The PDK used here is ASAP7 with modified .lib files: the timing, capacitance and power values were changed, while the .lef, .gds and wire RC files are unchanged. All results below are for the modified .lib, and differ from what the original PDK gives.

[src/rtl/seq_adder_ctrl.sv]
// Multi-cycle wide adder: one N-bit slice adder sequenced over WORDS cycles, LSB slice first.
// Optional subtract mode is enabled by defining SEQ_ADDER_SUB_EN.
module seq_adder_ctrl #(
    parameter int N     = 4,
    parameter int WORDS = 4
) (
    input  logic                 CLK,
    input  logic                 N_RESET,
    input  logic                 START,
    input  logic [N*WORDS-1:0]   A,
    input  logic [N*WORDS-1:0]   B,
    input  logic                 CIN,
    input  logic                 SUB,
    output logic                 READY,
    output logic                 BUSY,
    output logic                 DONE,
    output logic [N*WORDS-1:0]   SUM,
    output logic                 COUT,
    output logic                 OVF
);

    localparam int W  = N * WORDS;
    localparam int IW = (WORDS > 1) ? $clog2(WORDS) : 1;

    typedef enum logic [1:0] {S_IDLE, S_RUN, S_DONE} state_t;

    state_t          r_state;
    logic [W-1:0]    r_a;
    logic [W-1:0]    r_b;
    logic [W-1:0]    r_res;
    logic            r_carry;
    logic [IW-1:0]   r_idx;

    logic [W-1:0]    w_b_eff;
    logic            w_cin_eff;
    logic [N-1:0]    w_a_sl;
    logic [N-1:0]    w_b_sl;
    logic [N-1:0]    w_s_sl;
    logic            w_c_sl;
    logic [W-1:0]    w_res_nxt;
    logic            w_last;
    logic            w_accept;

`ifdef SEQ_ADDER_SUB_EN
    // Subtract is A + ~B + 1, so SUB forces the carry-in high
    assign w_b_eff   = SUB ? ~B : B;
    assign w_cin_eff = SUB | CIN;
`else
    logic w_unused_sub;
    assign w_unused_sub = SUB;
    assign w_b_eff      = B;
    assign w_cin_eff    = CIN;
`endif

    assign w_accept = START && ((r_state == S_IDLE) || (r_state == S_DONE));

    always_comb begin
        w_a_sl = r_a[r_idx*N +: N];
        w_b_sl = r_b[r_idx*N +: N];
        {w_c_sl, w_s_sl} = {1'b0, w_a_sl} + {1'b0, w_b_sl} + {{N{1'b0}}, r_carry};
        w_res_nxt = r_res;
        w_res_nxt[r_idx*N +: N] = w_s_sl;
        w_last = (r_idx == IW'(WORDS - 1));
    end

    always_ff @(posedge CLK) begin
        if (!N_RESET) begin
            r_state <= S_IDLE;
            r_a     <= '0;
            r_b     <= '0;
            r_res   <= '0;
            r_carry <= 1'b0;
            r_idx   <= '0;
            SUM     <= '0;
            COUT    <= 1'b0;
            OVF     <= 1'b0;
            DONE    <= 1'b0;
            BUSY    <= 1'b0;
            READY   <= 1'b1;
        end else begin
            case (r_state)
                S_IDLE, S_DONE: begin
                    DONE <= 1'b0;
                    if (w_accept) begin
                        r_a     <= A;
                        r_b     <= w_b_eff;
                        r_carry <= w_cin_eff;
                        r_idx   <= '0;
                        r_state <= S_RUN;
                        READY   <= 1'b0;
                        BUSY    <= 1'b1;
                    end else begin
                        r_state <= S_IDLE;
                        READY   <= 1'b1;
                        BUSY    <= 1'b0;
                    end
                end
                S_RUN: begin
                    r_res   <= w_res_nxt;
                    r_carry <= w_c_sl;
                    if (w_last) begin
                        SUM     <= w_res_nxt;
                        COUT    <= w_c_sl;
                        OVF     <= (r_a[W-1] == r_b[W-1]) && (w_res_nxt[W-1] != r_a[W-1]);
                        r_idx   <= '0;
                        r_state <= S_DONE;
                        DONE    <= 1'b1;
                        READY   <= 1'b1;
                        BUSY    <= 1'b0;
                    end else begin
                        r_idx <= r_idx + 1'b1;
                    end
                end
                default: begin
                    r_state <= S_IDLE;
                    DONE    <= 1'b0;
                    READY   <= 1'b1;
                    BUSY    <= 1'b0;
                end
            endcase
        end
    end

endmodule

[config.mk]
export PLATFORM = asap7
export DESIGN_NAME = seq_adder_ctrl
export DESIGN_NICKNAME = d
export VERILOG_FILES = /design/src/rtl/seq_adder_ctrl.sv
export SDC_FILE = /design/constraint.sdc
export NUM_CORES = 1
export LEC_CHECK = 0
export BUFFER_PORTS_ARGS = -buffer_cell BUFx2_ASAP7_75t_R
export CORE_ASPECT_RATIO = 1.75
export CORE_UTILIZATION = 60
export CORNER = WC
export CTS_BUF_LIST = BUFx4_ASAP7_75t_R BUFx8_ASAP7_75t_R BUFx16f_ASAP7_75t_R
export DETAILED_ROUTE_END_ITERATION = 10
export PLACE_DENSITY = 0.94
export SLEW_MARGIN = 10
export SYNTH_ARGS = -nofsm -noshare
export SYNTH_HDL_FRONTEND = slang
export SYNTH_SLANG_ARGS = --single-unit
export WC_NLDM_LIB_FILES = /design/modified/asap7sc7p5t_AO_RVT_SS_nldm_211120.lib /design/modified/asap7sc7p5t_INVBUF_RVT_SS_nldm_220122.lib /design/modified/asap7sc7p5t_OA_RVT_SS_nldm_211120.lib /design/modified/asap7sc7p5t_SIMPLE_RVT_SS_nldm_211120.lib /design/modified/asap7sc7p5t_SEQ_RVT_SS_nldm_220123.lib
[constraint.sdc]
# times in ps, capacitances in fF
create_clock -name CLK -period 1925 [get_ports CLK]
set_clock_uncertainty 15 [all_clocks]
set_input_delay 288.75 -clock CLK [delete_from_list [all_inputs] [get_ports CLK]]
set_output_delay 288.75 -clock CLK [all_outputs]
set_load 2 [all_outputs]
[asap7_excerpts/config.mk]
# Some lines of asap7/config.mk
# The design's config.mk overrides what is set with ?=.
export DONT_USE_CELLS          = *x1p*_ASAP7* *xp*_ASAP7*
export DONT_USE_CELLS          += SDF* ICG*
export IO_PLACER_H             ?= M4
export IO_PLACER_V             ?= M5
export PLACE_DENSITY ?= 0.60
export MIN_ROUTING_LAYER       ?= M2
export MIN_CLK_ROUTING_LAYER   ?= M4
export MAX_ROUTING_LAYER       ?= M7
[asap7_excerpts/tech.lef]
# Some lines of asap7/lef/asap7_tech_1x_201209.lef
LAYER M2
  TYPE ROUTING ;
  DIRECTION HORIZONTAL ;
  WIDTH 0.018 ;
  PITCH 0.045 0.036 ;
END M2
LAYER M3
  TYPE ROUTING ;
  DIRECTION VERTICAL ;
  PITCH 0.036 ;
  WIDTH 0.018 ;
END M3
LAYER M4
  TYPE ROUTING ;
  DIRECTION HORIZONTAL ;
  PITCH 0.048 ;
  WIDTH 0.024 ;
END M4
LAYER M5
  TYPE ROUTING ;
  DIRECTION VERTICAL ;
  PITCH 0.048 ;
  WIDTH 0.024 ;
END M5
LAYER M6
  TYPE ROUTING ;
  DIRECTION HORIZONTAL ;
  PITCH 0.064 ;
  WIDTH 0.032 ;
END M6
LAYER M7
  TYPE ROUTING ;
  DIRECTION VERTICAL ;
  PITCH 0.064 ;
  WIDTH 0.032 ;
  TYPE ROUTING ;
  DIRECTION VERTICAL ;
END M7
# Some lines of asap7/lef/asap7sc7p5t_28_R_1x_220121a.lef
SITE asap7sc7p5t
  CLASS CORE ;
  SIZE 0.054 BY 0.270 ;
END asap7sc7p5t
[asap7_excerpts/setRC.tcl]
# Some lines of asap7/setRC.tcl
# Resistance in kohm and capacitance in fF, per um of wire. Final timing uses extracted values instead.
set_layer_rc -layer M2 -resistance 4.62311E-02 -capacitance 1.84542E-01
set_layer_rc -layer M3 -resistance 3.63251E-02 -capacitance 1.53955E-01
set_layer_rc -layer M4 -resistance 2.03083E-02 -capacitance 1.89434E-01
set_layer_rc -layer M5 -resistance 1.93005E-02 -capacitance 1.71593E-01
set_layer_rc -layer M6 -resistance 1.18619E-02 -capacitance 1.76146E-01
set_layer_rc -layer M7 -resistance 1.25311E-02 -capacitance 1.47030E-01
set_wire_rc -signal -resistance 3.23151E-02 -capacitance 1.73323E-01
set_wire_rc -clock -resistance 5.13971E-02 -capacitance 1.44549E-01
[asap7_excerpts/modified/cells.lib]
/* modified .lib: these are not the original PDK's values */
/* An excerpt, not the whole library; the values are the modified ones that the flow read. It holds,
   for a selection of cell families, the type with the most instances after synthesis of run 1. It
   also covers part of the worst setup path after layout of run 1. Some of that path's arcs have
   their delay table, with only the index points near the path's slews and loads. Of an arc's
   conditions, only those that set its delay on the path are kept. Further tables are examples, with
   their first few index points only. Units and nominal conditions, the same in each file, are given
   once. Everything else is left out. */
/* /design/modified/asap7sc7p5t_AO_RVT_SS_nldm_211120.lib (modified) */
library (asap7sc7p5t_AO_RVT_SS_nldm_211120) {
  delay_model : table_lookup;
  capacitive_load_unit (1,ff);
  leakage_power_unit : "1pW";
  time_unit : "1ps";
  voltage_unit : "1V";
  input_threshold_pct_fall : 50;
  input_threshold_pct_rise : 50;
  nom_voltage : 0.63;
  output_threshold_pct_fall : 50;
  output_threshold_pct_rise : 50;
  slew_lower_threshold_pct_fall : 10;
  slew_lower_threshold_pct_rise : 10;
  slew_upper_threshold_pct_fall : 90;
  slew_upper_threshold_pct_rise : 90;
  lu_table_template (delay_template_7x7_x1) {
    variable_1 : input_net_transition;
    variable_2 : total_output_net_capacitance;
  }
  cell (AO21x1_ASAP7_75t_R) {
    area : 0.08748;
    leakage_power () {
      value : 1116.9;
    }
    pin (Y) {
      direction : output;
      function : "(A1 * A2) + (B)";
      max_capacitance : 46.08;
    }
    pin (A1) {
      direction : input;
      capacitance : 0.545376;
    }
    pin (A2) {
      direction : input;
      capacitance : 0.559947;
    }
    pin (B) {
      direction : input;
      capacitance : 0.560889;
    }
  }
  cell (AOI211x1_ASAP7_75t_R) {
    area : 0.17496;
    pin (Y) {
      direction : output;
      function : "(!A1 * !B * !C) + (!A2 * !B * !C)";
      max_capacitance : 46.08;
      timing () {
        related_pin : "B";
        timing_sense : negative_unate;
        timing_type : combinational;
        when : "(!A1 * A2 * !C)";
        cell_rise (delay_template_7x7_x1) {
          index_1 ("20, 40, 80");
          index_2 ("0.72, 1.44");
          values ( \
            "27.8015, 36.3388", \
            "32.6618, 41.8417", \
            "38.9727, 50.1202" \
          );
        }
      }
    }
    pin (A1) {
      direction : input;
      capacitance : 0.806375;
    }
    pin (A2) {
      direction : input;
      capacitance : 0.893434;
    }
    pin (B) {
      direction : input;
      capacitance : 0.869323;
    }
    pin (C) {
      direction : input;
      capacitance : 0.958674;
    }
  }
}
/* /design/modified/asap7sc7p5t_INVBUF_RVT_SS_nldm_220122.lib (modified) */
library (asap7sc7p5t_INVBUF_RVT_SS_nldm_211120) {
  lu_table_template (delay_template_7x7_x1) {
    variable_1 : input_net_transition;
    variable_2 : total_output_net_capacitance;
  }
  power_lut_template (power_template_7x7_x1) {
    variable_1 : input_transition_time;
    variable_2 : total_output_net_capacitance;
  }
  cell (BUFx2_ASAP7_75t_R) {
    area : 0.0729;
    leakage_power () {
      value : 1131.54;
    }
    pin (Y) {
      direction : output;
      function : "A";
      max_capacitance : 92.16;
      timing () {
        related_pin : "A";
        timing_sense : positive_unate;
        timing_type : combinational;
        cell_rise (delay_template_7x7_x1) {
          index_1 ("5, 10, 20");
          index_2 ("1.44, 2.88");
          values ( \
            "23.1867, 28.2196", \
            "24.989, 30.0443", \
            "28.4021, 33.4119" \
          );
        }
      }
      internal_power () {
        related_pin : "A";
        rise_power (power_template_7x7_x1) {
          index_1 ("5, 10");
          index_2 ("1.44, 2.88, 5.76");
          values ( \
            "0.209509, 0.219052, 0.22652", \
            "0.206613, 0.215836, 0.223383" \
          );
        }
      }
    }
    pin (A) {
      direction : input;
      capacitance : 0.5065;
    }
  }
  cell (INVx1_ASAP7_75t_R) {
    area : 0.04374;
    leakage_power () {
      value : 509.154;
    }
    pin (Y) {
      direction : output;
      function : "!A";
      max_capacitance : 46.08;
      timing () {
        related_pin : "A";
        timing_sense : negative_unate;
        timing_type : combinational;
        cell_fall (delay_template_7x7_x1) {
          index_1 ("40, 80, 160, 320");
          index_2 ("0.72, 1.44, 2.88, 5.76, 11.52");
          values ( \
            "18.5018, 24.2395, 32.8819, 47.2487, 75.8371", \
            "24.9513, 33.2225, 45.3486, 63.1843, 92.0395", \
            "33.7646, 45.1859, 61.8952, 87.2124, 123.389", \
            "45.1937, 61.2849, 84.7621, 120.13, 171.345" \
          );
        }
      }
    }
    pin (A) {
      direction : input;
      capacitance : 0.486163;
    }
  }
}
/* /design/modified/asap7sc7p5t_OA_RVT_SS_nldm_211120.lib (modified) */
library (asap7sc7p5t_OA_RVT_SS_nldm_211120) {
  lu_table_template (delay_template_7x7_x1) {
    variable_1 : input_net_transition;
    variable_2 : total_output_net_capacitance;
  }
  power_lut_template (power_template_7x7_x1) {
    variable_1 : input_transition_time;
    variable_2 : total_output_net_capacitance;
  }
  cell (OA211x2_ASAP7_75t_R) {
    area : 0.11664;
    leakage_power () {
      value : 1324.38;
    }
    pin (Y) {
      direction : output;
      function : "(A1 * B * C) + (A2 * B * C)";
      max_capacitance : 92.16;
      timing () {
        related_pin : "C";
        timing_sense : positive_unate;
        timing_type : combinational;
        when : "(A1 * A2 * B)";
        cell_fall (delay_template_7x7_x1) {
          index_1 ("40, 80, 160, 320");
          index_2 ("1.44, 2.88");
          values ( \
            "73.7697, 80.5896", \
            "90.1819, 96.9158", \
            "118.993, 126.259", \
            "160.048, 168.21" \
          );
        }
      }
      internal_power () {
        related_pin : "C";
        when : "(!A1 * A2 * B)";
        rise_power (power_template_7x7_x1) {
          index_1 ("5, 10");
          index_2 ("1.44, 2.88");
          values ( \
            "0.203328, 0.208656", \
            "0.202372, 0.207716" \
          );
        }
      }
    }
    pin (A1) {
      direction : input;
      capacitance : 0.330338;
    }
    pin (A2) {
      direction : input;
      capacitance : 0.351424;
    }
    pin (B) {
      direction : input;
      capacitance : 0.266408;
    }
    pin (C) {
      direction : input;
      capacitance : 0.273864;
    }
  }
}
/* /design/modified/asap7sc7p5t_SIMPLE_RVT_SS_nldm_211120.lib (modified) */
library (asap7sc7p5t_SIMPLE_RVT_SS_nldm_211120) {
  lu_table_template (delay_template_7x7_x1) {
    variable_1 : input_net_transition;
    variable_2 : total_output_net_capacitance;
  }
  cell (AND2x2_ASAP7_75t_R) {
    area : 0.08748;
    leakage_power () {
      value : 1400.25;
    }
    pin (Y) {
      direction : output;
      function : "(A * B)";
      max_capacitance : 92.16;
    }
    pin (A) {
      direction : input;
      capacitance : 0.447496;
    }
    pin (B) {
      direction : input;
      capacitance : 0.490388;
    }
  }
  cell (AND3x1_ASAP7_75t_R) {
    area : 0.08748;
    pin (Y) {
      direction : output;
      function : "(A * B * C)";
      max_capacitance : 46.08;
      timing () {
        related_pin : "B";
        timing_sense : positive_unate;
        timing_type : combinational;
        cell_fall (delay_template_7x7_x1) {
          index_1 ("20, 40, 80");
          index_2 ("0.72, 1.44, 2.88");
          values ( \
            "30.4312, 35.0117, 43.3711", \
            "37.5297, 42.2345, 50.6143", \
            "46.978, 51.8988, 60.5423" \
          );
        }
      }
    }
    pin (A) {
      direction : input;
      capacitance : 0.548668;
    }
    pin (B) {
      direction : input;
      capacitance : 0.511133;
    }
    pin (C) {
      direction : input;
      capacitance : 0.510343;
    }
  }
  cell (FAx1_ASAP7_75t_R) {
    area : 0.20412;
    leakage_power () {
      value : 1465.78;
    }
    pin (CON) {
      direction : output;
      function : "(!A * !B) + (!A * !CI) + (!B * !CI)";
      max_capacitance : 46.08;
      timing () {
        related_pin : "B";
        timing_sense : negative_unate;
        timing_type : combinational;
        when : "(!A * CI)";
        cell_rise (delay_template_7x7_x1) {
          index_1 ("20, 40, 80");
          index_2 ("1.44, 2.88");
          values ( \
            "30.9413, 44.0099", \
            "35.0759, 47.9617", \
            "43.7645, 56.6215" \
          );
        }
      }
    }
    pin (SN) {
      direction : output;
      function : "(A * B * !CI) + (A * !B * CI) + (!A * B * CI) + (!A * !B * !CI)";
      max_capacitance : 46.08;
    }
    pin (A) {
      direction : input;
      capacitance : 1.71505;
    }
    pin (B) {
      direction : input;
      capacitance : 1.87657;
    }
    pin (CI) {
      direction : input;
      capacitance : 1.42402;
    }
  }
  cell (NAND2x1_ASAP7_75t_R) {
    area : 0.08748;
    leakage_power () {
      value : 418.159;
    }
    pin (Y) {
      direction : output;
      function : "(!A) + (!B)";
      max_capacitance : 46.08;
      timing () {
        related_pin : "A";
        timing_sense : negative_unate;
        timing_type : combinational;
        cell_rise (delay_template_7x7_x1) {
          index_1 ("5, 10, 20");
          index_2 ("0.72, 1.44, 2.88");
          values ( \
            "19.776, 26.0467, 38.3239", \
            "21.9483, 28.2728, 40.601", \
            "26.6221, 32.9082, 45.2368" \
          );
        }
      }
    }
    pin (A) {
      direction : input;
      capacitance : 0.850907;
    }
    pin (B) {
      direction : input;
      capacitance : 0.850488;
    }
  }
  cell (NOR2x1_ASAP7_75t_R) {
    area : 0.08748;
    leakage_power () {
      value : 879.144;
    }
    pin (Y) {
      direction : output;
      function : "(!A * !B)";
      max_capacitance : 46.08;
      timing () {
        related_pin : "A";
        timing_sense : negative_unate;
        timing_type : combinational;
        cell_rise (delay_template_7x7_x1) {
          index_1 ("5, 10");
          index_2 ("0.72, 1.44, 2.88");
          values ( \
            "10.1796, 13.5742, 20.2893", \
            "11.3711, 14.7908, 21.5335" \
          );
        }
      }
    }
    pin (A) {
      direction : input;
      capacitance : 0.959009;
    }
    pin (B) {
      direction : input;
      capacitance : 0.974767;
    }
  }
  cell (OR2x2_ASAP7_75t_R) {
    area : 0.08748;
    leakage_power () {
      value : 674.95;
    }
    pin (Y) {
      direction : output;
      function : "(A) + (B)";
      max_capacitance : 92.16;
    }
    pin (A) {
      direction : input;
      capacitance : 0.463573;
    }
    pin (B) {
      direction : input;
      capacitance : 0.477085;
    }
  }
  cell (OR3x1_ASAP7_75t_R) {
    area : 0.08748;
    pin (Y) {
      direction : output;
      function : "(A) + (B) + (C)";
      max_capacitance : 46.08;
      timing () {
        related_pin : "C";
        timing_sense : positive_unate;
        timing_type : combinational;
        cell_fall (delay_template_7x7_x1) {
          index_1 ("20, 40, 80, 160");
          index_2 ("0.72, 1.44, 2.88");
          values ( \
            "54.622, 61.1367, 71.7903", \
            "58.9546, 65.4616, 76.0787", \
            "65.9167, 72.6782, 83.5537", \
            "75.4675, 82.6935, 94.1249" \
          );
        }
      }
    }
    pin (A) {
      direction : input;
      capacitance : 0.538195;
    }
    pin (B) {
      direction : input;
      capacitance : 0.500685;
    }
    pin (C) {
      direction : input;
      capacitance : 0.501196;
    }
  }
  cell (XNOR2x2_ASAP7_75t_R) {
    area : 0.16038;
    leakage_power () {
      value : 2099.17;
    }
    pin (Y) {
      direction : output;
      function : "(A * B) + (!A * !B)";
      max_capacitance : 92.16;
      timing () {
        related_pin : "A";
        timing_sense : positive_unate;
        timing_type : combinational;
        when : "B";
        cell_rise (delay_template_7x7_x1) {
          index_1 ("5, 10, 20");
          index_2 ("1.44, 2.88, 5.76");
          values ( \
            "31.5814, 37.4097, 47.4801", \
            "32.892, 38.7224, 48.7938", \
            "35.4752, 41.2949, 51.3694" \
          );
        }
      }
    }
    pin (A) {
      direction : input;
      capacitance : 0.911213;
    }
    pin (B) {
      direction : input;
      capacitance : 0.867379;
    }
  }
}
/* /design/modified/asap7sc7p5t_SEQ_RVT_SS_nldm_220123.lib (modified) */
library (asap7sc7p5t_SEQ_RVT_SS_nldm_220123) {
  lu_table_template (delay_template_7x7) {
    variable_1 : input_net_transition;
    variable_2 : total_output_net_capacitance;
  }
  power_lut_template (passive_power_template_7x1) {
    variable_1 : input_transition_time;
  }
  cell (DFFHQNx1_ASAP7_75t_R) {
    area : 0.2916;
    leakage_power () {
      value : 1542.64;
    }
    pin (QN) {
      direction : output;
      function : "IQN";
      max_capacitance : 46.08;
      timing () {
        related_pin : "CLK";
        timing_sense : non_unate;
        timing_type : rising_edge;
        cell_rise (delay_template_7x7) {
          index_1 ("20, 40, 80");
          index_2 ("11.52, 23.04");
          values ( \
            "113.69, 168.408", \
            "118.721, 173.45", \
            "126.385, 181.102" \
          );
        }
      }
    }
    pin (CLK) {
      direction : input;
      capacitance : 0.375176;
      internal_power () {
        when : "(!D * !QN)";
        fall_power (passive_power_template_7x1) {
          index_1 ("5, 10");
          values ( \
            "0.663414, 0.660323" \
          );
        }
      }
    }
    pin (D) {
      direction : input;
      capacitance : 0.44077;
    }
    ff (IQN,IQNN) {
      clocked_on : "CLK";
      next_state : "!D";
    }
  }
}
The following results are with the modified .lib, not the original.
* After elaboration in Yosys (flattened, before gate mapping)
Cells that the tools add are included.
Storage, ports and cells: register bits 74, word-level logic and storage cells 52, output and inout port bits 21, input port bits 37
Operators by class: shifts and indexed selects 4, reductions and logical operators 10, equal/unequal tests 7, mux-type cells 15, add/subtract/negate cells 4
Operators with widths (count):
- negation 4 -> 34 bit | 1
- variable shift 4 x 34 -> 16 bit (first input constant) | 1
- indexed part select 4 x 34 -> 16 bit | 1
- indexed part select 16 x 5 -> 4 bit | 2
- bitwise mux 16 bit | 1
- one-hot mux 2 bit (2 select lines) | 2
- AND reduction 2 bit | 4
- 2-to-1 mux 1 bit | 6
- 2-to-1 mux 2 bit | 3
- one-hot mux 1 bit (2 select lines) | 3
- adder 4 x 4 -> 5 bit | 1
- adder 5 x 1 -> 5 bit | 1
- equality test 2 bit (second input constant) | 2
- != test 2 bit (second input constant) | 2
- adder 2 x 1 -> 2 bit (second input constant) | 1
- equality test 2 x 1 -> 1 bit (second input constant) | 1
- logical AND 1 bit | 2
- zero test 2 bit | 1
- nonzero test 2 bit | 1
- OR reduction 2 bit | 1
- equality test 1 bit | 1
- logical OR 1 bit | 1
- != test 1 bit | 1

* Depth between registers and ports, before layout
Gate-level depths: netlist of run 1.
depth in word-level cells 7, depth in mapped cells 15, mapped depth without buffers 12

* Least setup slack after synthesis of run 1
Ideal clock, no wire load.
kind flip-flop to flip-flop, start point register r_idx[1], end point register r_res[10], arrival time 653.1 ps, path buffers 4, setup time 8.0 ps, stages on the path, launching flop included 15, data required time 1902.0 ps, period minus slack after synthesis 676.1 ps, slack 1248.9 ps, cell sequence DFFHQNx1 > BUFx12f > BUFx2 > BUFx2 > OR2x2 > OAI21x1 > AO21x1 > FAx1 > FAx1 > BUFx2 > OR2x2 > AOI211x1 > AO21x1 > OR3x1 > AO221x2
On the way: word-level cells in the longest chain between the ends 5, elaborated cells on any way between the ends 8, classes of those cells add/sub: 3; shift: 4; mux: 1
Ends and longest elaborated chain:
- start: declaration | RTL line 32 | logic [IW-1:0] r_idx;
- start signal: assignment | RTL line 111 | r_idx <= r_idx + 1'b1;
- indexed part select 16 x 5 -> 4 bit (on tied branches) | RTL line 58, 59
- adder 4 x 4 -> 5 bit | RTL line 60 | {w_c_sl, w_s_sl} = {1'b0, w_a_sl} + {1'b0, w_b_sl} + {{N{1'b0}}, r_carry};
- adder 5 x 1 -> 5 bit | RTL line 60
- indexed part select 4 x 34 -> 16 bit | RTL line 62 | w_res_nxt[r_idx*N +: N] = w_s_sl;
- bitwise mux 16 bit * | RTL line 62
- end signal: assignment | RTL line 99 | r_res <= w_res_nxt;
- end: declaration | RTL line 30 | logic [W-1:0] r_res;
Every way passes the cells marked *; elsewhere a longest branch is shown, timed or not. A chain may end at the register's enable or synchronous reset.

* Final worst setup path of run 1
start point register r_idx[0], end point register OVF
On the way: word-level cells in the longest chain between the ends 7, elaborated cells on any way between the ends 12, classes of those cells add/sub: 3; eq/ne: 2; shift: 4; mux: 1; reduce/logical: 2
Ends and longest elaborated chain:
- indexed part select 16 x 5 -> 4 bit (on tied branches) | RTL line 58, 59
- adder 4 x 4 -> 5 bit | RTL line 60
- adder 5 x 1 -> 5 bit | RTL line 60
- indexed part select 4 x 34 -> 16 bit | RTL line 62
- bitwise mux 16 bit | RTL line 62
- != test 1 bit | RTL line 104 | OVF <= (r_a[W-1] == r_b[W-1]) && (w_res_nxt[W-1] != r_a[W-1]);
- logical AND 1 bit | RTL line 104
- end signal: assignment | RTL line 104
- end: declaration | RTL line 19 | output logic OVF
Several ways; a longest one is shown, not always the timed one.

* Cells and area after synthesis of run 1, for the excerpt's cell types
Cells by type:
- BUFx2 | count 78, total area 5.686 µm²
- DFFHQNx1 | count 69, total area 20.120 µm²
- OA211x2 | count 64, total area 7.465 µm²
- NAND2x1 | count 60, total area 5.249 µm²
- INVx1 | count 36, total area 1.575 µm²
- OR2x2 | count 16, total area 1.400 µm²
- AO21x1 | count 12, total area 1.050 µm²
- NOR2x1 | count 10, total area 0.875 µm²
- AND2x2 | count 8, total area 0.700 µm²
- AND3x1 | count 6, total area 0.525 µm²
- OR3x1 | count 6, total area 0.525 µm²
- FAx1 | count 3, total area 0.612 µm²
- AOI211x1 | count 2, total area 0.350 µm²
- XNOR2x2 | count 1, total area 0.160 µm²
- other types (22) | count 44, total area 5.511 µm²
- total | count 415, total area 51.803 µm²

* Worst setup path after layout of run 1, arc by arc
Extracted parasitics: loads include the wires, and delays are computed at the effective capacitance, not at the whole load.
Start of the path: kind flip-flop to flip-flop, launch clock arrival 86.3 ps
Arc by arc:
- DFFHQNx1 | arc CLK to QN, transitions rise to rise, wire delay to the input 0.0 ps, slew at the input 31.2 ps, fanout 20, output load 15.23 fF, cell delay 132.8 ps
- INVx1 | arc A to Y, transitions rise to fall, wire delay to the input 0.9 ps, slew at the input 176.6 ps, fanout 16, output load 9.83 fF, cell delay 115.6 ps
- OA211x2 | arc C to Y, transitions fall to fall, wire delay to the input 1.6 ps, slew at the input 147.7 ps, fanout 1, output load 0.65 fF, cell delay 110.6 ps
- AO21x1 | arc B to Y, transitions fall to fall, wire delay to the input 0.0 ps, slew at the input 26.4 ps, fanout 1, output load 1.96 fF, cell delay 53.5 ps
- FAx1 | arc B to CON, transitions fall to rise, wire delay to the input 0.2 ps, slew at the input 37.3 ps, fanout 2, output load 2.42 fF, cell delay 43.2 ps
- INVx1 | arc A to Y, transitions rise to fall, wire delay to the input 0.1 ps, slew at the input 68.2 ps, fanout 1, output load 0.60 fF, cell delay 21.8 ps
- AO21x1 | arc A1 to Y, transitions fall to fall, wire delay to the input 0.0 ps, slew at the input 22.4 ps, fanout 1, output load 1.26 fF, cell delay 46.5 ps
- MAJx2 | arc C to Y, transitions fall to fall, wire delay to the input 0.1 ps, slew at the input 25.1 ps, fanout 1, output load 1.45 fF, cell delay 32.4 ps
- FAx1 | arc CI to SN, transitions fall to rise, wire delay to the input 0.1 ps, slew at the input 13.2 ps, fanout 3, output load 2.10 fF, cell delay 62.7 ps
- INVx1 | arc A to Y, transitions rise to fall, wire delay to the input 0.2 ps, slew at the input 79.7 ps, fanout 4, output load 2.52 fF, cell delay 42.1 ps
- OR3x1 | arc C to Y, transitions fall to fall, wire delay to the input 0.4 ps, slew at the input 46.4 ps, fanout 1, output load 1.11 fF, cell delay 63.5 ps
- AND3x1 | arc B to Y, transitions fall to fall, wire delay to the input 0.2 ps, slew at the input 27.0 ps, fanout 1, output load 1.10 fF, cell delay 35.4 ps
- AOI211x1 | arc B to Y, transitions fall to rise, wire delay to the input 0.1 ps, slew at the input 21.1 ps, fanout 1, output load 0.59 fF, cell delay 26.5 ps
End of the path: arrival time 876.9 ps, data required time 1972.5 ps, slack 1095.6 ps

The following results are with the modified .lib, not the original.
==> run summary, run 1 <==
Outcome: finished, final reports clean
CP Data Required Time: 1973 ps
Worst skew pair latency: 86 ps
Async SR Flop Fraction: 0%
H-Tree Depth: 3
Post-Layout Cell Count: 498
Number of global-route vias before repair: 3,069
Clock sinks: 69
Die ar.: 129 um2
GP Congestion: 0.516
Top-area cell type share of the netlist area: 38.8%
PwrDens: 1700 mW/mm2
Clock slew at reported path FFs: 31 ps
Placement Setup Slack: 1114 ps
Placed cells: 482
Via count of the routed design: 3,197
Post-synthesis sequential area ratio: 38.8%
Initial drt markers: 118
Crit path time final: 829 ps
Hold-fix buffers at CTS: 0
R2R cell count: 12
Worst EP arrival: 877 ps
HPWL Detailed: 608 um
LEAKAGE: 362 nW
Clk buf depth: 2
CTS tree: built
Largest cells by area after synthesis: DFFHQNx1 (39%), OA211x2 (14%), BUFx2 (11%)
RSZ-0062 raised after global routing: no
Final Util: 63.9%
Antenna viol nets, final: 0
Commonest cells post-synth: BUFx2 (78), DFFHQNx1 (69), OA211x2 (64)
Power Total: 92.1 uW
R2R Setup Slk: 1096 ps
Largest net degree at the start of global routing: 69
Fmax: 1210 MHz
Critical Path Fanout Max: 20
Post-DR wirelength/cell: 1.62 um
Hold slack: 50.4 ps
Hold Crit Class: flip-flop to flip-flop
# IOs: 58
Yosys warnings: 1
Setup tns final: 0 ps
Post-route cell area: 54.1 um2
TritonRoute pass-1 iters: 2
Detailed Route WL: 809 um
Share of cells above drive strength 1: 44.1%
Ant. Diodes: 0
Residual DRC: 0
Cts bufs inserted: 9
Rows: 45
Worst-Margin Slew: 259 ps
Fillers: 441
Final WS setup: 1096 ps
DIE WIDTH: 9.02 um
Gr ovfl total: 0
Main synth FF type: DFFHQNx1
Max cap viols: 0
Synth cell types: 36
Slew headroom: 19.0%
Avg Synthesized Cell Area: 0.125 um2
Vias per inst: 6.42
Synth Register Bits: 69
Syn Std Cell Area: 51.8 um2
VDD IR max: 0.435 mV
Tcrit/Tclk final: 43.1%
Global-route wire length before repair: 1330 um
Final Max Slew Viols: 0
Area Growth Syn to Fin: 4.36%
Port Buffers: 56
Syn_nets: 455
Initial Util: 61.2%
Setup crit end kind: flip-flop
CTS Root Cell: BUFx4
Most frequent cell after synthesis: BUFx2
Fin. Hold Viols: 0
Dpl cell area: 52.5 um2
Post-CTS setup buffers: 0
# resized after CTS: 0
Syn Inst Count: 415
Area of the core: 84.6 um2
Chip Height: 14.3 um
Crit Path Category: flip-flop to flip-flop
Setup Viol. Count Final: 0
Fin nets: 443
Total GRT Usage: 8.23%
Hold depth: 1
Worst setup SP type: flip-flop
Synth area leader: DFFHQNx1
metal layers:
layer	track usage [%]	wire, um	vias to the layer above
M1	-	-	1314
M2	14.9	251	1682
M3	17.4	448	155
M4	3.82	68	46
M5	3.82	41	0
M6	0	0	0
M7	0	0	-
path summary, 6_finish.rpt:
path | from | to
setup reg to reg | r_idx[0] | OVF
hold reg to reg | SUM[12] | SUM[12]
setup / recovery | r_idx[0] | OVF
hold / removal | SUM[12] | SUM[12]
critical path, cell delays in order, from the launching register on:
cell and delay [ps]:
DFFHQNx1 133, INVx1 116, OA211x2 111, AO21x1 54
FAx1 43, INVx1 22, AO21x1 46, MAJx2 32
FAx1 63, INVx1 42, OR3x1 64, AND3x1 35
AOI211x1 26
flip-flops by register name (all words and copies together) (netlist names):
signal   flops
COUT         1
DONE         1
OVF          1
READY        1
SUM         16
r_a         16
r_b         16
r_carry      1
r_idx        2
r_res       12
r_state      2
cell type report:
class                           count  area [um2]  share of cell area (%)
Multi-Input combinational cell    227        23.9                    44.1
Sequential cell                    69        20.1                    37.2
Timing Repair Buffer               58        4.23                    7.82
Tap cell                           90        2.62                    4.85
Inverter                           38        1.69                    3.13
Clock buffer                        9       0.919                    1.70
Clock inverter                      7       0.612                    1.13
cells by family after synthesis:
kind of cell,count (synthesis),share of synthesized area (%)
compound gates,102,22.8
xor+xnor,2,0.619
fa+ha+maj,4,1.44
buf+inv,119,15.1
flops,69,38.8
simple gates,119,21.2
report_power, final:
| part | total (mW) | switching (mW) | internal, mW |
|---|---|---|---|
| Clock | 0.0234 | 0.0111 | 0.0123 |
| Combinational | 0.0148 | 0.00574 | 0.00877 |
| Sequential | 0.0539 | 0.00137 | 0.0525 |
| Total | 0.0921 | 0.0182 | 0.0735 |
placed cells by master (no fill, tap or decap), types with 7 or more instances in the layout:
master and count:
OR2x2 16, AND2x2 8, AO21x1 12, INVx1 36, NAND2x1 60, OAI21x1 7, NOR2x1 10, DFFHQNx1 69
BUFx2 58, OA211x2 64, BUFx4 9
(Power assumes the default switching activity.)
==> run 2, diff against run 1 <==
--- a/config.mk
+++ b/config.mk
@@ -7,11 +7,11 @@
 export LEC_CHECK = 0
 export BUFFER_PORTS_ARGS = -buffer_cell BUFx2_ASAP7_75t_R
 export CORE_ASPECT_RATIO = 1.75
-export CORE_UTILIZATION = 60
+export CORE_UTILIZATION = 58
 export CORNER = WC
 export CTS_BUF_LIST = BUFx4_ASAP7_75t_R BUFx8_ASAP7_75t_R BUFx16f_ASAP7_75t_R
 export DETAILED_ROUTE_END_ITERATION = 10
-export PLACE_DENSITY = 0.94
+export PLACE_DENSITY = 0.92
 export SLEW_MARGIN = 10
 export SYNTH_ARGS = -nofsm -noshare
 export SYNTH_HDL_FRONTEND = slang
==> constraint.sdc (replaced) <==
# times in ps, capacitances in fF
create_clock -name CLK -period 765 [get_ports CLK]
set_clock_uncertainty 15 [all_clocks]
set_input_delay 114.75 -clock CLK [delete_from_list [all_inputs] [get_ports CLK]]
set_output_delay 114.75 -clock CLK [all_outputs]
set_load 2 [all_outputs]
The following results are with the modified .lib, not the original.
==> run summary, run 2 (same netlist as run 1, synthesis figures left out) <==
Area of the core: 87.9 um2 (was 84.6 um2)
Leading cell type in the layout, fill and taps excluded: DFFHQNx1 (unchanged)
Fmax: 1450 MHz (was 1210 MHz)
Worst skew pair latency: 85 ps (was 86 ps)
CP Data Required Time: 816 ps (was 1973 ps)
PwrDens: 4270 mW/mm2 (was 1700 mW/mm2)
Gr ovfl total: 0 (unchanged)
Setup Viol. Count Final: 0 (unchanged)
Clk buf depth: 2 (unchanged)
Initial drt markers: 118 (unchanged)
Rows: 46 (was 45)
VDD IR max: 1.10 mV (was 0.435 mV)
Share of cells above drive strength 1: 44.4% (was 44.1%)
R2r startpoint: r_idx[1] (was r_idx[0])
Clock Power Share: 26.1% (was 25.4%)
Clock slew at reported path FFs: 31 ps (about the same)
CTS tree: built (unchanged)
Post-CTS setup buffers: 0 (unchanged)
GP Congestion: 0.515 (was 0.516)
Tcrit/Tclk final: 90.2% (was 43.1%)
Seq. cell area: 20.1 um2 (unchanged)
R2R Setup Slk: 75 ps (was 1096 ps)
Antenna viol nets, final: 0 (unchanged)
LEAKAGE: 366 nW (was 362 nW)
Critical Path Fanout Max: 18 (was 20)
Vias per inst: 6.42 (about the same)
Crit path time final: 690 ps (was 829 ps)
Largest net degree at the start of global routing: 69 (unchanged)
Area Growth Syn to Fin: 5.49% (was 4.36%)
Setup tns final: 0 ps (unchanged)
P_sw: 44.4 uW (was 18.2 uW)
Most frequent cells in the layout: DFFHQNx1 (69), OA211x2 (64), BUFx2 (61) (was DFFHQNx1 (69), OA211x2 (64), NAND2x1 (60))
Power Total: 233 uW (was 92.1 uW)
Setup crit end kind: flip-flop (unchanged)
Hold-fix buffers at CTS: 0 (unchanged)
Chip Height: 14.5 um (was 14.3 um)
Worst-Margin Slew: 233 ps (was 259 ps)
Hold depth: 1 (unchanged)
TritonRoute pass-1 iters: 3 (was 2)
Flop pwr share: 58.0% (was 58.6%)
Hold Crit Class: flip-flop to flip-flop (unchanged)
R2R cell count: 11 (was 12)
Port Buffers: 56 (unchanged)
Cts bufs inserted: 9 (unchanged)
Logic pwr share: 15.9% (was 16.0%)
Hold endpoint: SUM[15] (was SUM[12])
Largest regs: SUM: 16 flops, r_a: 16 flops, r_b: 16 flops (unchanged)
Clock sinks: 69 (unchanged)
Final Max Slew Viols: 0 (unchanged)
Fin. Hold Viols: 0 (unchanged)
Global-route wire length before repair: 1370 um (was 1330 um)
# IOs: 58 (unchanged)
Ant. Diodes: 0 (unchanged)
Post-DR wirelength/cell: 1.66 um (was 1.62 um)
H-Tree Depth: 3 (unchanged)
Slowest cell on crit path: DFFHQNx1 (unchanged)
Fillers: 466 (was 441)
Worst EP arrival: 741 ps (was 877 ps)
Slew headroom: 27.1% (was 19.0%)
Initial Util: 59.0% (was 61.2%)
Max cap viols: 0 (unchanged)
Outcome: finished, final reports clean (unchanged)
Worst setup SP type: flip-flop (unchanged)
Cell family with most CP delay: simple AND/OR/NAND/NOR gates (was compound AO/OA/AOI/OAI gates)
Hold_sp: SUM[15] (was SUM[12])
Internal power: 189 uW (was 73.5 uW)
Total GRT Usage: 8.09% (was 8.23%)
Fin nets: 447 (was 443)
CP cell instances: BUFx2, NAND2x1, OA211x2, OR4x1, AO21x1, MAJx2, FAx1, INVx1, OR3x1, AND3x1, AOI211x1 (was INVx1, OA211x2, AO21x1, FAx1, INVx1, AO21x1, MAJx2, FAx1, INVx1, OR3x1, AND3x1, AOI211x1)
CTS Root Cell: BUFx4 (unchanged)
Sw frac: 19.0% (was 19.7%)
Worst r2r dst: OVF (unchanged)
Die ar.: 133 um2 (was 129 um2)
Via count of the routed design: 3,235 (was 3,197)
Buf+Inv Stages, Crit Path: 2 (was 3)
Slowest cell delay on critical path: 119 ps (was 133 ps)
Detailed Route WL: 837 um (was 809 um)
# resized after CTS: 0 (unchanged)
Number of global-route vias before repair: 3,127 (was 3,069)
Crit Path Category: flip-flop to flip-flop (unchanged)
RSZ-0062 raised after global routing: no (unchanged)
DIE WIDTH: 9.14 um (was 9.02 um)
Residual DRC: 0 (unchanged)
Multi-input logic area: 23.9 um2 (unchanged)
HPWL Detailed: 628 um (was 608 um)
[run 2: cell types whose count changed in the layout (fill, tap and decap cells not counted), sizes merged]
cell and change:
BUF +5, INV -2, CKINVDC +1
[run 2: routing by layer]
metal  routed length, um  GRT usage, %  vias to the layer above  share of wire, %
M6                     0             0                        0                 0
M5                    52          4.56                        0               6.2
M2                   277          14.3                     1727                33
M4                    53          3.12                       49               6.3
M3                   453          17.4                      137                54
M1                     -             -                     1322                 -
M7                     0             0                        -                 0
[run 2: layout make-up]
| class | instances | area share (%) |
|---|---|---|
| Inverter | 38 | 3.09 |
| Clock buffer | 10 | 2.00 |
| Tap cell | 92 | 4.91 |
| Clock inverter | 6 | 1.20 |
| Multi-Input combinational cell | 227 | 43.7 |
| Timing Repair Buffer | 62 | 8.30 |
| Sequential cell | 69 | 36.8 |
[run 2: through the flow]
step	cells	hold slack, ps	utilization (%)	cell area (um2)	setup WS [ps]
6_report	504	49.1	62.2	54.6	75.2
5_1_grt	504	52.1	62.2	54.6	58.7
4_1_cts	504	50.0	62.2	54.6	83.4
3_5_place_dp	488	49.9	60.2	52.9	84.2
3_3_place_gp	488	49.1	60.2	52.9	98.8
2_1_floorplan	415	46.7	-	51.8	88.9
[run 2: worst register-to-register path, stage by stage (launching register included)]
cell      delay, ps
DFFHQNx1        119
BUFx2            71
NAND2x1          23
OA211x2          66
OR4x1            73
AO21x1           49
MAJx2            33
FAx1             60
INVx1            38
OR3x1            62
AND3x1           35
AOI211x1         27
[run 2: power groups by stage]
| stage | clock [mW] | sequential, mW | combinational [mW] |
|---|---|---|---|
| after floorplan | 0 | 0.139 | 0.0372 |
| after detailed placement | 0 | 0.140 | 0.0366 |
| after global placement | 0 | 0.140 | 0.0362 |
| final | 0.0610 | 0.135 | 0.0370 |
| after CTS | 0.0615 | 0.135 | 0.0368 |
| after global routing | 0.0643 | 0.136 | 0.0388 |
[run 2: worst max path at each step]
stage / startpoint / to / cells past startpoint
6_report: r_idx[1] / OVF / 11
5_1_grt: r_idx[1] / OVF / 11
2_1_floorplan: r_idx[1] / r_res[6] / 14
4_1_cts: r_idx[1] / OVF / 11
3_5_place_dp: r_idx[1] / OVF / 11
3_3_place_gp: r_idx[1] / OVF / 11
==> run 3, diff against run 2 <==
--- a/config.mk
+++ b/config.mk
@@ -11,7 +11,7 @@
 export CORNER = WC
 export CTS_BUF_LIST = BUFx4_ASAP7_75t_R BUFx8_ASAP7_75t_R BUFx16f_ASAP7_75t_R
 export DETAILED_ROUTE_END_ITERATION = 10
-export PLACE_DENSITY = 0.92
+export PLACE_DENSITY = 0.93
 export SLEW_MARGIN = 10
 export SYNTH_ARGS = -nofsm -noshare
 export SYNTH_HDL_FRONTEND = slang
The following results are with the modified .lib, not the original.
==> run summary, run 3 (same netlist as run 1, synthesis figures left out) <==
Outcome: finished, final reports clean (unchanged)
Residual DRC: 0 (unchanged)
Port Buffers: 56 (unchanged)
Ant. Diodes: 0 (unchanged)
Via count of the routed design: 3,228 (was 3,235)
VDD IR max: 1.03 mV (was 1.10 mV)
GP Congestion: 0.522 (was 0.515)
Fmax: 1390 MHz (was 1450 MHz)
R2r startpoint: r_idx[1] (unchanged)
LEAKAGE: 365 nW (was 366 nW)
Share of cells above drive strength 1: 44.5% (was 44.4%)
Fin. Hold Viols: 0 (unchanged)
Hold depth: 1 (unchanged)
Number of global-route vias before repair: 3,121 (was 3,127)
DIE WIDTH: 9.14 um (unchanged)
Leading cell type in the layout, fill and taps excluded: DFFHQNx1 (unchanged)
Placed cells: 487 (was 488)
Worst EP arrival: 767 ps (was 741 ps)
Clk buf depth: 2 (unchanged)
Fin nets: 446 (was 447)
# IOs: 58 (unchanged)
TritonRoute pass-1 iters: 4 (was 3)
Crit Path Category: flip-flop to flip-flop (unchanged)
Total GRT Usage: 8.10% (was 8.09%)
Detailed Route WL: 833 um (was 837 um)
Post-Layout Cell Count: 503 (was 504)
Worst skew pair latency: 87 ps (was 85 ps)
Area Growth Syn to Fin: 4.92% (was 5.49%)
CP cell instances: BUFx2, NAND2x1, OA211x2, OR4x1, AO21x1, MAJx2, FAx1, INVx1, OR3x1, AND3x1, AOI211x1 (unchanged)
Largest net degree at the start of global routing: 69 (unchanged)
Crit. Startpoint: r_idx[1] (unchanged)
Post-route cell area: 54.4 um2 (was 54.6 um2)
Setup Viol. Count Final: 0 (unchanged)
R2R cell count: 11 (unchanged)
Post-DR wirelength/cell: 1.66 um (about the same)
Hold_sp: SUM[15] (unchanged)
Initial Util: 59.0% (unchanged)
H-Tree Depth: 3 (unchanged)
Hold Crit Class: flip-flop to flip-flop (unchanged)
CTS tree: built (unchanged)
Gr ovfl total: 0 (unchanged)
Post-CTS setup buffers: 0 (unchanged)
Initial drt markers: 70 (was 118)
Die ar.: 133 um2 (unchanged)
HPWL Detailed: 623 um (was 628 um)
Clock slew at reported path FFs: 33 ps (was 31 ps)
Dpl cell area: 52.8 um2 (was 52.9 um2)
PwrDens: 4270 mW/mm2 (about the same)
Rows: 46 (unchanged)
Critical Path Fanout Max: 24 (was 18)
Most frequent cells in the layout: DFFHQNx1 (69), OA211x2 (64), NAND2x1 (60), BUFx2 (60), INVx1 (36) (was DFFHQNx1 (69), OA211x2 (64), BUFx2 (61))
Final Max Slew Viols: 0 (unchanged)
Worst-Margin Slew: 233 ps (about the same)
Global-route wire length before repair: 1370 um (about the same)
Hold-fix buffers at CTS: 0 (unchanged)
Setup crit end kind: flip-flop (unchanged)
Clock sinks: 69 (unchanged)
Cts bufs inserted: 9 (unchanged)
# resized after CTS: 0 (unchanged)
Max cap viols: 0 (unchanged)
Largest regs: SUM: 16 flops, r_a: 16 flops, r_b: 16 flops (unchanged)
RSZ-0062 raised after global routing: no (unchanged)
Antenna viol nets, final: 0 (unchanged)
Crit path time final: 719 ps (was 690 ps)
R2R Setup Slk: 46 ps (was 75 ps)
Worst setup path endpoint: OVF (unchanged)
Area of the core: 87.9 um2 (unchanged)
Slew headroom: 27.0% (was 27.1%)
Vias per inst: 6.42 (about the same)
Worst r2r dst: OVF (unchanged)
Slowest cell delay on critical path: 142 ps (was 119 ps)
Chip Height: 14.5 um (unchanged)
Slowest cell on crit path: DFFHQNx1 (unchanged)
Tcrit/Tclk final: 94.0% (was 90.2%)
Setup tns final: 0 ps (unchanged)
Worst setup SP type: flip-flop (unchanged)
CP Data Required Time: 814 ps (was 816 ps)
CTS Root Cell: BUFx4 (unchanged)
==> run 3: layout make-up <==
| class | count | area, um2 |
|---|---|---|
| Clock buffer | 9 | 0.919 |
| Tap cell | 92 | 2.68 |
| Inverter | 38 | 1.69 |
| Fill cell | 458 | 33.5 |
| Multi-Input combinational cell | 227 | 23.9 |
| Clock inverter | 7 | 0.612 |
| Sequential cell | 69 | 20.1 |
| Timing Repair Buffer | 61 | 4.46 |
==> run 3: report_power, final <==
| part | internal [mW] | total (mW) | switching (mW) |
|---|---|---|---|
| Combinational | 0.0222 | 0.0370 | 0.0146 |
| Sequential | 0.132 | 0.135 | 0.00336 |
| Clock | 0.0310 | 0.0597 | 0.0286 |
==> run 3: how the worst min path moves through the flow <==
| stage | end |
|---|---|
| 3_3_place_gp | SUM[15] |
| 4_1_cts | SUM[15] |
| 3_5_place_dp | SUM[15] |
| 2_1_floorplan | SUM[12] |
| 6_report | SUM[15] |
| 5_1_grt | SUM[15] |
==> run 3: critical path: cells and delay by family, from the launching register on <==
family	cells	cell delay (ps)
fa+ha+maj	2	93
flops	1	142
buf+inv	2	114
compound gates	3	138
simple gates	4	191
==> run 3: layer usage <==
layer / vias to the layer above / global-route usage, % / wire length, um
M1: 1320 / - / -
M2: 1685 / 14.3 / 256
M3: 179 / 17.8 / 465
M4: 44 / 2.18 / 62
M5: 0 / 5.19 / 48
M6: 0 / 0 / 0
M7: - / 0 / 0
==> run 3: per-stage QoR <==
stage | hold slack (ps) | setup WS, ps | utilization, % | power (mW)
final | 48.4 | 46.2 | 61.9 | 0.232
after detailed placement | 48.9 | 58.2 | 60.1 | 0.177
after CTS | 49.0 | 48.4 | 61.9 | 0.232
after global routing | 52.2 | 21.8 | 61.9 | 0.237
after floorplan | 46.7 | 88.9 | - | 0.176
after global placement | 49.1 | 69.1 | 60.1 | 0.176
